==> src/rtl/regfile_pkg.sv <==
// Shared constants and helpers for the parameterised register file.
// Latency: none (package only).
// Backpressure: none.
package regfile_pkg;

  localparam int DATA_W_DEF   = 16;
  localparam int NUM_REGS_DEF = 8;

  localparam int WP_A = 0;
  localparam int WP_B = 1;

  // Address width for n entries; never below 1 so a single-register file still has a port.
  function automatic int clog2(input int n);
    int r;
    r = 0;
    for (int i = 0; i < 31; i++) begin
      if ((1 << i) < n) r = i + 1;
    end
    return (r < 1) ? 1 : r;
  endfunction

endpackage

==> src/rtl/regfile_read_port.sv <==
// One combinational read port: range check, hardwired zero, write bypass, busy qualification.
// Latency: zero (pure combinational).
// Backpressure: none; rd_busy tells decode to stall.
module regfile_read_port
  import regfile_pkg::*;
#(
  parameter int DATA_W   = DATA_W_DEF,
  parameter int NUM_REGS = NUM_REGS_DEF,
  parameter int ADDR_W   = 3,
  parameter int BYPASS   = 1,
  parameter int ZERO_REG = 0,
  localparam int DEPTH   = 1 << ADDR_W
) (
  input  logic [ADDR_W-1:0] addr,
  input  logic [DATA_W-1:0] stored,
  input  logic              wr_ok_a,
  input  logic [ADDR_W-1:0] wa_a,
  input  logic [DATA_W-1:0] wd_a,
  input  logic              wr_ok_b,
  input  logic [ADDR_W-1:0] wa_b,
  input  logic [DATA_W-1:0] wd_b,
  input  logic [DEPTH-1:0]  busy_vec,
  output logic [DATA_W-1:0] rd_data,
  output logic              rd_busy
);

  localparam logic [ADDR_W:0] NREG = (ADDR_W + 1)'(NUM_REGS);

  logic addr_ok;
  logic hit_a;
  logic hit_b;

  assign addr_ok = ({1'b0, addr} < NREG) && !((ZERO_REG != 0) && (addr == '0));
  assign hit_a   = (BYPASS != 0) && wr_ok_a && (wa_a == addr);
  assign hit_b   = (BYPASS != 0) && wr_ok_b && (wa_b == addr);

  always_comb begin
    rd_data = '0;
    if (addr_ok) begin
      if (hit_a)      rd_data = wd_a;
      else if (hit_b) rd_data = wd_b;
      else            rd_data = stored;
    end
  end

  // A write landing this cycle satisfies the pending producer when it is forwarded.
  assign rd_busy = addr_ok && busy_vec[addr] && !(hit_a || hit_b);

endmodule

==> src/rtl/param_regfile.sv <==
// Two-write, NUM_RD-read register file with bypass, optional zero R0 and busy scoreboard.
// Latency: reads zero-cycle; writes and scoreboard commit on the rising edge.
// Backpressure: none; rd_busy/busy flag pending producers so decode can stall.
module param_regfile
  import regfile_pkg::*;
#(
  parameter int DATA_W   = DATA_W_DEF,
  parameter int NUM_REGS = NUM_REGS_DEF,
  parameter int NUM_RD   = 2,
  parameter int BYPASS   = 1,
  parameter int ZERO_REG = 0,
  localparam int ADDR_W  = clog2(NUM_REGS)
) (
  input  logic                     clk,
  input  logic                     rst,
  input  logic                     we_a,
  input  logic [ADDR_W-1:0]        wa_a,
  input  logic [DATA_W-1:0]        wd_a,
  input  logic                     we_b,
  input  logic [ADDR_W-1:0]        wa_b,
  input  logic [DATA_W-1:0]        wd_b,
  input  logic [NUM_RD*ADDR_W-1:0] rd_addr,
  output logic [NUM_RD*DATA_W-1:0] rd_data,
  output logic [NUM_RD-1:0]        rd_busy,
  input  logic                     sb_set,
  input  logic [ADDR_W-1:0]        sb_addr,
  output logic [NUM_REGS-1:0]      busy,
  output logic                     collision_err
);

  localparam int DEPTH = 1 << ADDR_W;
  localparam logic [ADDR_W:0] NREG = (ADDR_W + 1)'(NUM_REGS);

  // Storage is padded to a power of two so any address indexes safely; the pad never gets written.
  logic [DATA_W-1:0]   regs [DEPTH];
  logic [NUM_REGS-1:0] busy_q;
  logic [DEPTH-1:0]    busy_pad;
  logic                collision_q;

  logic              wr_ok [2];
  logic [ADDR_W-1:0] wr_adr [2];
  logic [DATA_W-1:0] wr_dat [2];
  logic              set_ok;

  function automatic logic addr_legal(input logic [ADDR_W-1:0] a);
    return ({1'b0, a} < NREG) && !((ZERO_REG != 0) && (a == '0));
  endfunction

  assign wr_adr[WP_A] = wa_a;
  assign wr_adr[WP_B] = wa_b;
  assign wr_dat[WP_A] = wd_a;
  assign wr_dat[WP_B] = wd_b;
  assign wr_ok[WP_A]  = we_a && addr_legal(wa_a);
  assign wr_ok[WP_B]  = we_b && addr_legal(wa_b);
  assign set_ok       = sb_set && addr_legal(sb_addr);

  always_ff @(posedge clk or posedge rst) begin
    if (rst) begin
      for (int r = 0; r < DEPTH; r++) regs[r] <= '0;
      busy_q      <= '0;
      collision_q <= 1'b0;
    end else begin
      for (int r = 0; r < NUM_REGS; r++) begin
        if (wr_ok[WP_A] && (wr_adr[WP_A] == ADDR_W'(r)))      regs[r] <= wr_dat[WP_A];
        else if (wr_ok[WP_B] && (wr_adr[WP_B] == ADDR_W'(r))) regs[r] <= wr_dat[WP_B];

        // A fresh issue outranks a retiring write: the new producer is still outstanding.
        if (set_ok && (sb_addr == ADDR_W'(r)))
          busy_q[r] <= 1'b1;
        else if ((wr_ok[WP_A] && (wr_adr[WP_A] == ADDR_W'(r))) ||
                 (wr_ok[WP_B] && (wr_adr[WP_B] == ADDR_W'(r))))
          busy_q[r] <= 1'b0;
      end
      collision_q <= wr_ok[WP_A] && wr_ok[WP_B] && (wr_adr[WP_A] == wr_adr[WP_B]);
    end
  end

  always_comb begin
    busy_pad = '0;
    busy_pad[NUM_REGS-1:0] = busy_q;
  end

  assign busy          = busy_q;
  assign collision_err = collision_q;

  for (genvar i = 0; i < NUM_RD; i++) begin : g_rd
    regfile_read_port #(
      .DATA_W   (DATA_W),
      .NUM_REGS (NUM_REGS),
      .ADDR_W   (ADDR_W),
      .BYPASS   (BYPASS),
      .ZERO_REG (ZERO_REG)
    ) u_port (
      .addr     (rd_addr[i*ADDR_W +: ADDR_W]),
      .stored   (regs[rd_addr[i*ADDR_W +: ADDR_W]]),
      .wr_ok_a  (wr_ok[WP_A]),
      .wa_a     (wa_a),
      .wd_a     (wd_a),
      .wr_ok_b  (wr_ok[WP_B]),
      .wa_b     (wa_b),
      .wd_b     (wd_b),
      .busy_vec (busy_pad),
      .rd_data  (rd_data[i*DATA_W +: DATA_W]),
      .rd_busy  (rd_busy[i])
    );
  end

endmodule

==> config.mk <==
export PLATFORM = ihp-sg13g2
export DESIGN_NAME = param_regfile
export DESIGN_NICKNAME = d
export VERILOG_FILES = /design/src/rtl/regfile_pkg.sv /design/src/rtl/regfile_read_port.sv /design/src/rtl/param_regfile.sv
export SDC_FILE = /design/constraint.sdc
export NUM_CORES = 1
export LEC_CHECK = 0
export BUFFER_PORTS_ARGS = -buffer_cell sg13g2_buf_2
export CORE_AREA = 22 22 239 242
export CTS_BUF_LIST = sg13g2_buf_4
export CTS_CLUSTER_SIZE = 7
export DETAILED_ROUTE_END_ITERATION = 8
export DIE_AREA = 0 0 261 264
export HOLD_SLACK_MARGIN = 0.08
export SYNTH_ARGS = -nofsm -noshare
export SYNTH_HDL_FRONTEND = slang
export SYNTH_SLANG_ARGS = --single-unit
==> constraint.sdc <==
create_clock -name clk -period 8.5 [get_ports clk]
set_clock_uncertainty 0.15 [all_clocks]
set_input_delay 0.425 -clock clk [delete_from_list [all_inputs] [get_ports clk]]
set_output_delay 0.425 -clock clk [all_outputs]
set_load 0.03 [all_outputs]
==> impl_metrics.ini, run 1 <==
[logic_synthesis]
avgSynthCellArea_sq_um = 22.80
synth_top_area_share_pct = 36.12
synth.distinct_cells = 31
synth_fp_nets = 867
yosys-top-cells-area = dfrbpq_1 (36%), mux2_1 (28%), mux4_1 (14%)
yosys_register_bits = 137
yosys.area.top_type = dfrbpq_1
yosysWarnings = 1
synth_cells = 815
yosysSeqAreaShare_pct = 36.12
synth_area_sq_um = 18580

[flow_run]
max_cap_viol_count = 0

[routing]
firstDrtPassIters = 5
wl_per_cell_microns = 46.00
drc = 0
postRouteAntennaNets = 0
vias = 7376
drtIter0Drc = 410
wirelength_microns = 45540
viasPerCell = 7.451

[worst_setup_path]
cp-start-kind = input pin
critPathTopFamily = buffers and inverters
arrival_ps = 2190
path_common_cell = buf_1
cp_slowest_cell = buf_1
crit_buf_inv = 5
reg2reg_from = busy[5]
path_cells = buf_2 -> buf_1 -> buf_1 -> buf_1 -> mux4_1 -> mux2_1 -> nor2_1 -> o21ai_1 -> buf_2
cp-startpoint = rd_addr[5]
crit_type = in -> out
path_max_fanout = 8
required_ps = 7930
max_stage_delay_ps = 370
worstSetupEndpointType = output port

[global_route]
grt_pass1_vias = 7673
metal4_usage_pct = 0.1020
grt_pass1_wl_microns = 65750
grt_use_metal3_pct = 13.93
grt_antenna_before_repair = 0
grt_overflow = 0
grt_usage_pct = 8.699
grt_max_degree = 17
grt-busiest-layer = Metal2
grt.metal2_usage_pct = 21.64

[sta]
drv_fanout = 1
period_share_pct = 32.50
worst_pin_slew_ps = 559.0
rsz0062_at_grt = no
fin_setup_tns_ps = 0
setup-violations-final = 0
hold_violations = 0
fmax_mhz = 362.0
timing.slew.headroom_pct = 77.71
fin_crit_ps = 2763
hold_ws_ps = 109.7
maxSlewViolCount = 0

[layout]
final_cell_mix = mux2_1 (288), dfrbpq_1 (137), buf_1 (131), buf_2 (94), o21ai_1 (73)
final_cell_area_sq_um = 19090
layout_commonest_cell = mux2_1
layout-area-overhead-vs-synth_pct = 2.744
nets = 1035
layout-drive-gt1-share_pct = 15.86
antenna_cells = 0

[place]
hpwl_microns = 33490
place_area_sq_um = 18280
place_congestion = 0.5208
port_buffers = 94

[clock_tree]
cts_root_buffer = buf_4
numCtsBuffers = 49
clkSinkCount = 137
htreeDepth = 5
cts_tree = done
clk_latency_ps = 390
cts_setup_buffers = 0
ctsLongestPathBuffers = 3
clk_pin_slew_ps = 50

[power_and_ir_drop]
total_power_mw = 2.063
irDropWorstVdd_uv = 1171
p_leak_nw = 1892
power_density_nw_per_um2 = 108.1

[floorplanning]
die_h_microns = 264
start_util_pct = 39.15
die_area_sq_um = 68900
ioPinCount = 95
core_area_sq_um = 47460
rows = 58
die-width_microns = 261
nWellTaps = 0

[outcome]
outcome = complete, but fails checks
violations = max-fanout violations

[hold_path]
min_from = sb_addr[0]
hold_class = in -> reg
## metal layers
layer / up-vias / wire [microns]
Metal3: 210 / 20600
Metal2: 3649 / 23510
Metal5: - / 24
Metal4: 5 / 1398
Metal1: 3512 / -
## registers in the layout, indices dropped and copies added (netlist names)
signal         count
regs             128
busy               8
collision_err      1
## worst register-to-register path, stage by stage, from the launching register on
cell      delay, ps
dfrbpq_1        230
inv_1            50
or3_1           150
o21ai_1          40
## report_power, final
group	switching [mW]	total (mW)	internal [mW]
Combinational	0.233	0.530	0.297
Sequential	0.0800	1.13	1.05
Clock	0.186	0.401	0.213
Total	0.499	2.06	1.56
## synth_stat cells (all sizes together)
cell,n
nand3b,1
nand2b,5
or2,2
a21oi,2
buf,111
mux2,288
o21ai,73
nand2,40
nand3,6
xor2,2
and4,4
nor2,35
nor3,4
nor2b,8
inv,4
mux4,68
xnor2,13
or3,2
dfrbpq,137
nand4,6
and3,4
## repair_timing
item | CTS | global route
hold buffers | 2 | 1
gates resized for setup | 0 | 0
hold endpoints to repair | 1 | 1
setup endpoints to repair | 0 | 0
## stage by stage
step	worst slack [ps]	std cells	util, %
floorplan	5378	815	-
global placement	5807	929	38.52
detailed placement	5765	929	38.52
CTS	5760	989	40.19
global route	5655	990	40.22
finish	5737	990	40.22
## path summary, 6_finish.rpt
kind                               end  slack (ps)  cells past startpoint
max                        rd_data[19]        5740                      9
min                            busy[5]         110                      3
max reg2reg                    busy[5]        7750                      3
min reg2reg                    busy[4]         180                      2
max in group asynchronous     regs[89]        6710                      7
min in group asynchronous     regs[67]         250                      2
## cell type report
class	instances	area, sq um
clock buffers	49	711.2
clock inverters	9	48.99
fillers	2843	28370
inverters	4	21.77
multi-input cells	563	9743
flip-flops and latches	137	6711
repair buffers	228	1853
## kinds of logic (layout without fill, tap and decap cells)
| logic type | count (synthesis) | in the layout | share of synthesized area (%) |
|---|---|---|---|
| DFF | 137 | 137 | 36.12 |
| AOI/OAI and AO/OA | 75 | 75 | 3.662 |
| buffers and inverters | 115 | 290 | 11.44 |
| xor gates and xnor gates | 15 | 15 | 1.172 |
| and+or+nand+nor | 117 | 117 | 5.537 |
| muxes | 356 | 356 | 42.07 |
(Power assumes the default switching activity.)
==> run 2: changes to the inputs <==
==> constraint.sdc (replaced) <==
create_clock -name clk -period 2.5 [get_ports clk]
set_clock_uncertainty 0.15 [all_clocks]
set_input_delay 0.125 -clock clk [delete_from_list [all_inputs] [get_ports clk]]
set_output_delay 0.125 -clock clk [all_outputs]
set_load 0.03 [all_outputs]
==> impl_metrics.ini, run 2 (same netlist as run 1, synthesis figures left out) <==
[layout]
fin_cells = 1047
layout-area-overhead-vs-synth_pct = 7.900
top_register = regs
final_cell_mix = mux2_1 (288), dfrbpq_1 (137), buf_1 (121), buf_2 (103), o21ai_1 (73)
layout_commonest_cell = mux2_1
antenna_cells = 0
n_fill_cell = 2796
layout-drive-gt1-share_pct = 15.95
nets = 1092
largest_reg_flops = 128
final_cell_area_sq_um = 20050

[routing]
postRouteAntennaNets = 0
drtIter0Drc = 400
wl_metal3_microns = 20160
viasPerCell = 7.203
wl_metal2_microns = 23780
wirelength_microns = 45770
vias = 7542
drc = 0
wl_per_cell_microns = 43.71
route.top_layer_used = Metal5
metal4_length_microns = 1801
firstDrtPassIters = 4

[floorplanning]
die-width_microns = 261
nWellTaps = 0
start_util_pct = 39.15
die_h_microns = 264
ioPinCount = 95
rows = 58
core_area_sq_um = 47460
die_area_sq_um = 68900

[sta]
maxSlewViolCount = 0
timing.slew.headroom_pct = 70.90
setup-violations-final = 0
fin_crit_ps = 2105
fmax_mhz = 475.0
rsz0062_at_grt = no
period_share_pct = 84.21
fin_setup_tns_ps = 0
drv_fanout = 1
hold_violations = 0
worst_pin_slew_ps = 729.8

[clock_tree]
cts_root_buffer = buf_4
clkSinkCount = 137
clk_pin_slew_ps = 40
cts_resized = 0
htreeDepth = 5
cts_tree = done
ctsLongestPathBuffers = 3
numCtsBuffers = 49
clk_latency_ps = 400

[worst_setup_path]
path_max_fanout = 8
worstSetupEndpointType = flop
cp-start-kind = input pin
path_cells = dlygate4sd3_1 -> buf_2 -> buf_1 -> nand3_1 -> buf_1 -> mux2_1 -> dlygate4sd3_1
r2r_slack_ps = 1420
crit_buf_inv = 5
max_stage_delay_ps = 630
required_ps = 2620
crit_type = in -> reg
cp_slowest_cell = nand3_1
critPathTopFamily = buffers and inverters
arrival_ps = 2220
r2r_cells = 3
reg2reg_from = regs[56]
r2r-end = regs[56]

[place]
place_congestion = 0.5155
hpwl_microns = 34250
dp_cells = 928
port_buffers = 94
place_area_sq_um = 18290

[outcome]
violations = max-fanout violations
outcome = complete, but fails checks

[global_route]
grt_pass1_wl_microns = 66970
grt_max_degree = 17
grt_pass1_vias = 7952
grt_usage_pct = 8.778
grt_antenna_before_repair = 0
grt_overflow = 0

[hold_path]
min_to = regs[57]
hold_class = in -> reg
min_from = wd_b[9]
whs_path_depth = 4

[power_and_ir_drop]
power_density_nw_per_um2 = 354.4
clkPwrFrac_pct = 19.0
p_leak_nw = 1851
irDropWorstVdd_uv = 3299
comb_power_share_pct = 26.7
p_sw_share_pct = 23.95
switchingPower_mw = 1.702
internal_power_mw = 5.401
p_seq_share_pct = 54.3

[flow_run]
max_cap_viol_count = 0
-- run 2: cell types whose count changed in the layout (fill, tap and decap cells not counted), sizes merged --
cell         before  now
buf             274  273
dlygate4sd3       3   61
-- run 2: through the flow --
stage	util (%)	setup WS, ps	power, mW	hold WS, ps
after floorplan	-	821.3	5.229	89.89
after global placement	38.54	699.2	5.640	143.0
after detailed placement	38.54	672.9	5.668	143.3
after CTS	42.24	453.5	7.083	80.97
after global routing	42.24	334.1	7.374	88.69
final	42.24	394.7	7.105	100.3
-- run 2: what timing repair did --
action                    CTS  global route
setup buffers               0             0
hold endpoints to repair  141             0
hold buffers               61             0
-- run 2: how the worst max path moves through the flow --
stage / start / endpoint / slack, ps / depth (start not counted)
2_1_floorplan: rst / busy[0] / 820 / 1
6_report: we_a / regs[56] / 390 / 7
3_3_place_gp: rd_addr[5] / rd_data[23] / 700 / 8
4_1_cts: wa_b[0] / rd_data[20] / 450 / 8
5_1_grt: wa_b[1] / rd_data[20] / 330 / 8
3_5_place_dp: rd_addr[5] / rd_data[23] / 670 / 8
-- run 2: area by class of cell --
| cell class | count | area (sq um) | share of cell area, % |
|---|---|---|---|
| inverter | 4 | 23.59 | 0.1177 |
| clock inverter | 9 | 48.99 | 0.2444 |
| sequential | 137 | 6711 | 33.48 |
| timing repair buffer | 285 | 2809 | 14.01 |
| clock buffer | 49 | 711.2 | 3.548 |
| multi-input combinational | 563 | 9743 | 48.60 |
-- run 2: per-layer routing --
metal	track usage (%)	vias to the layer above
Metal1	-	3629
Metal3	13.80	218
Metal4	0.4783	2
Metal2	21.79	3693
Metal5	0	-
-- run 2: power by group through the flow --
stage	Sequential (mW)	Combinational, mW	Clock, mW
after global routing	3.90	2.04	1.44
after detailed placement	3.88	1.78	0
final	3.86	1.90	1.35
after CTS	3.86	1.90	1.33
after global placement	3.88	1.76	0
after floorplan	3.79	1.44	0
-- run 2: worst min-delay path, stage by stage --
cell and delay (ps):
buf_2 70, buf_1 150, mux2_1 150, mux2_1 110
==> run 3: changes to the inputs <==
==> constraint.sdc (replaced) <==
create_clock -name clk -period 2.1 [get_ports clk]
set_clock_uncertainty 0.15 [all_clocks]
set_input_delay 0.105 -clock clk [delete_from_list [all_inputs] [get_ports clk]]
set_output_delay 0.105 -clock clk [all_outputs]
set_load 0.03 [all_outputs]
==> impl_metrics.ini, run 3 (same netlist as run 1, synthesis figures left out) <==
[clock_tree]
numCtsBuffers = 49
htreeDepth = 5
clk_pin_slew_ps = 50
cts_tree = done
clk_latency_ps = 400
ctsLongestPathBuffers = 3
clkSinkCount = 137
cts_root_buffer = buf_4

[place]
hpwl_microns = 34090
place_congestion = 0.5134
place_area_sq_um = 18430
dp_cells = 942
port_buffers = 94

[worst_setup_path]
cp-startpoint = wa_a[1]
required_ps = 2230
path_max_fanout = 8
crit_buf_inv = 5
crit_type = in -> reg
max_stage_delay_ps = 400
arrival_ps = 2150
critPathTopFamily = buffers and inverters
reg2reg_from = regs[44]
path_cells = dlygate4sd3_1 -> buf_2 -> nor2b_1 -> dlygate4sd3_1 -> nand2_1 -> buf_1 -> mux2_1 -> dlygate4sd3_1
path_common_cell = dlygate4sd3_1
cp-start-kind = input pin
cp_slowest_cell = dlygate4sd3_1
worstSetupEndpointType = flop

[layout]
fin_util_pct = 42.85
layout-drive-gt1-share_pct = 16.60
final_cell_area_sq_um = 20340
nets = 1117
top_register = regs
n_fill_cell = 2809
layout_commonest_cell = mux2_1
fin_cells = 1072
final_cell_mix = mux2_1 (288), dfrbpq_1 (137), buf_1 (127), buf_2 (113), o21ai_1 (73)
largest_reg_flops = 128
layout-area-overhead-vs-synth_pct = 9.453
antenna_cells = 0

[floorplanning]
die_h_microns = 264
start_util_pct = 39.15
die-width_microns = 261
die_area_sq_um = 68900
rows = 58
ioPinCount = 95
nWellTaps = 0
core_area_sq_um = 47460

[routing]
vias = 7653
firstDrtPassIters = 5
postRouteAntennaNets = 0
viasPerCell = 7.139
wl_per_cell_microns = 42.45
drc = 0
drtIter0Drc = 417
wirelength_microns = 45500

[global_route]
grt_overflow = 0
grt_antenna_before_repair = 0
grt_max_degree = 17
grt_pass1_wl_microns = 66650
grt_usage_pct = 8.753
grt_pass1_vias = 7985

[power_and_ir_drop]
p_sw_share_pct = 23.92
clkPwrFrac_pct = 19.0
p_leak_nw = 1835
internal_power_mw = 6.456
power_density_nw_per_um2 = 417.4
comb_power_share_pct = 26.8
irDropWorstVdd_uv = 3883
switchingPower_mw = 2.030
p_seq_share_pct = 54.1

[sta]
rsz0062_at_grt = no
fmax_mhz = 497.1
drv_fanout = 1
fin_setup_tns_ps = 0
setup-violations-final = 0
period_share_pct = 95.80
worst_pin_slew_ps = 399.6
timing.slew.headroom_pct = 84.06
hold_ws_ps = 104.9
fin_crit_ps = 2012
hold_violations = 0
maxSlewViolCount = 0

[hold_path]
hold_class = in -> reg
min_from = wa_b[1]

[flow_run]
max_cap_viol_count = 0

[outcome]
violations = max-fanout violations
outcome = complete, but fails checks
## run 3: cell types whose count changed in the layout (fill, tap and decap cells not counted), sizes merged
cell	change
dlygate4sd3	+8
buf	+17
## run 3: final timing paths
check | end | slack (ps) | cells past startpoint
worst max-delay path | regs[82] | 90 | 8
worst min-delay path | regs[31] | 100 | 5
worst max register to register | regs[44] | 1010 | 3
worst min register to register | busy[0] | 190 | 2
max in group asynchronous | regs[95] | 960 | 6
min in group asynchronous | regs[53] | 400 | 4
## run 3: worst min-delay path: stages
cell and delay (ps):
buf_2 120, nand2_2 80, nor2b_2 100, mux2_1 120
mux2_1 90
## run 3: cell type report
cell class | count | area [sq um] | share of cell area, %
clock buffers | 49 | 711.2 | 3.498
clock inverters | 9 | 48.99 | 0.2409
inverters | 4 | 23.59 | 0.1160
multi-input cells | 563 | 9743 | 47.91
flip-flops and latches | 137 | 6711 | 33.00
repair buffers | 310 | 3097 | 15.23
## run 3: timing repair
action | in CTS | in global routing
setup endpoints to repair | 0 | 7
resized for setup | 0 | 1
hold buffers | 68 | 1
setup buffers | 0 | 3
endpoints found under the hold margin | 152 | 5
## run 3: power by group through the flow
stage | Combinational (mW) | Clock [mW] | Sequential (mW)
after floorplan | 1.71 | 0 | 4.51
after global placement | 2.10 | 0 | 4.62
after detailed placement | 2.13 | 0 | 4.62
after CTS | 2.28 | 1.60 | 4.59
after global routing | 2.45 | 1.74 | 4.64
final | 2.28 | 1.62 | 4.59
## run 3: metrics by stage
stage | setup WS [ps] | power [mW]
floorplan | 441.3 | 6.225
global placement | 394.5 | 6.719
detailed placement | 388.8 | 6.748
CTS | 97.59 | 8.472
global route | 11.05 | 8.838
finish | 88.19 | 8.489
## run 3: routing by layer
metal / vias to the layer above / wire length (microns) / GRT usage [%]
Metal5: - / 47 / 0
Metal4: 7 / 1708 / 0.1913
Metal3: 236 / 20110 / 14.01
Metal2: 3740 / 23640 / 21.70
Metal1: 3670 / - / -
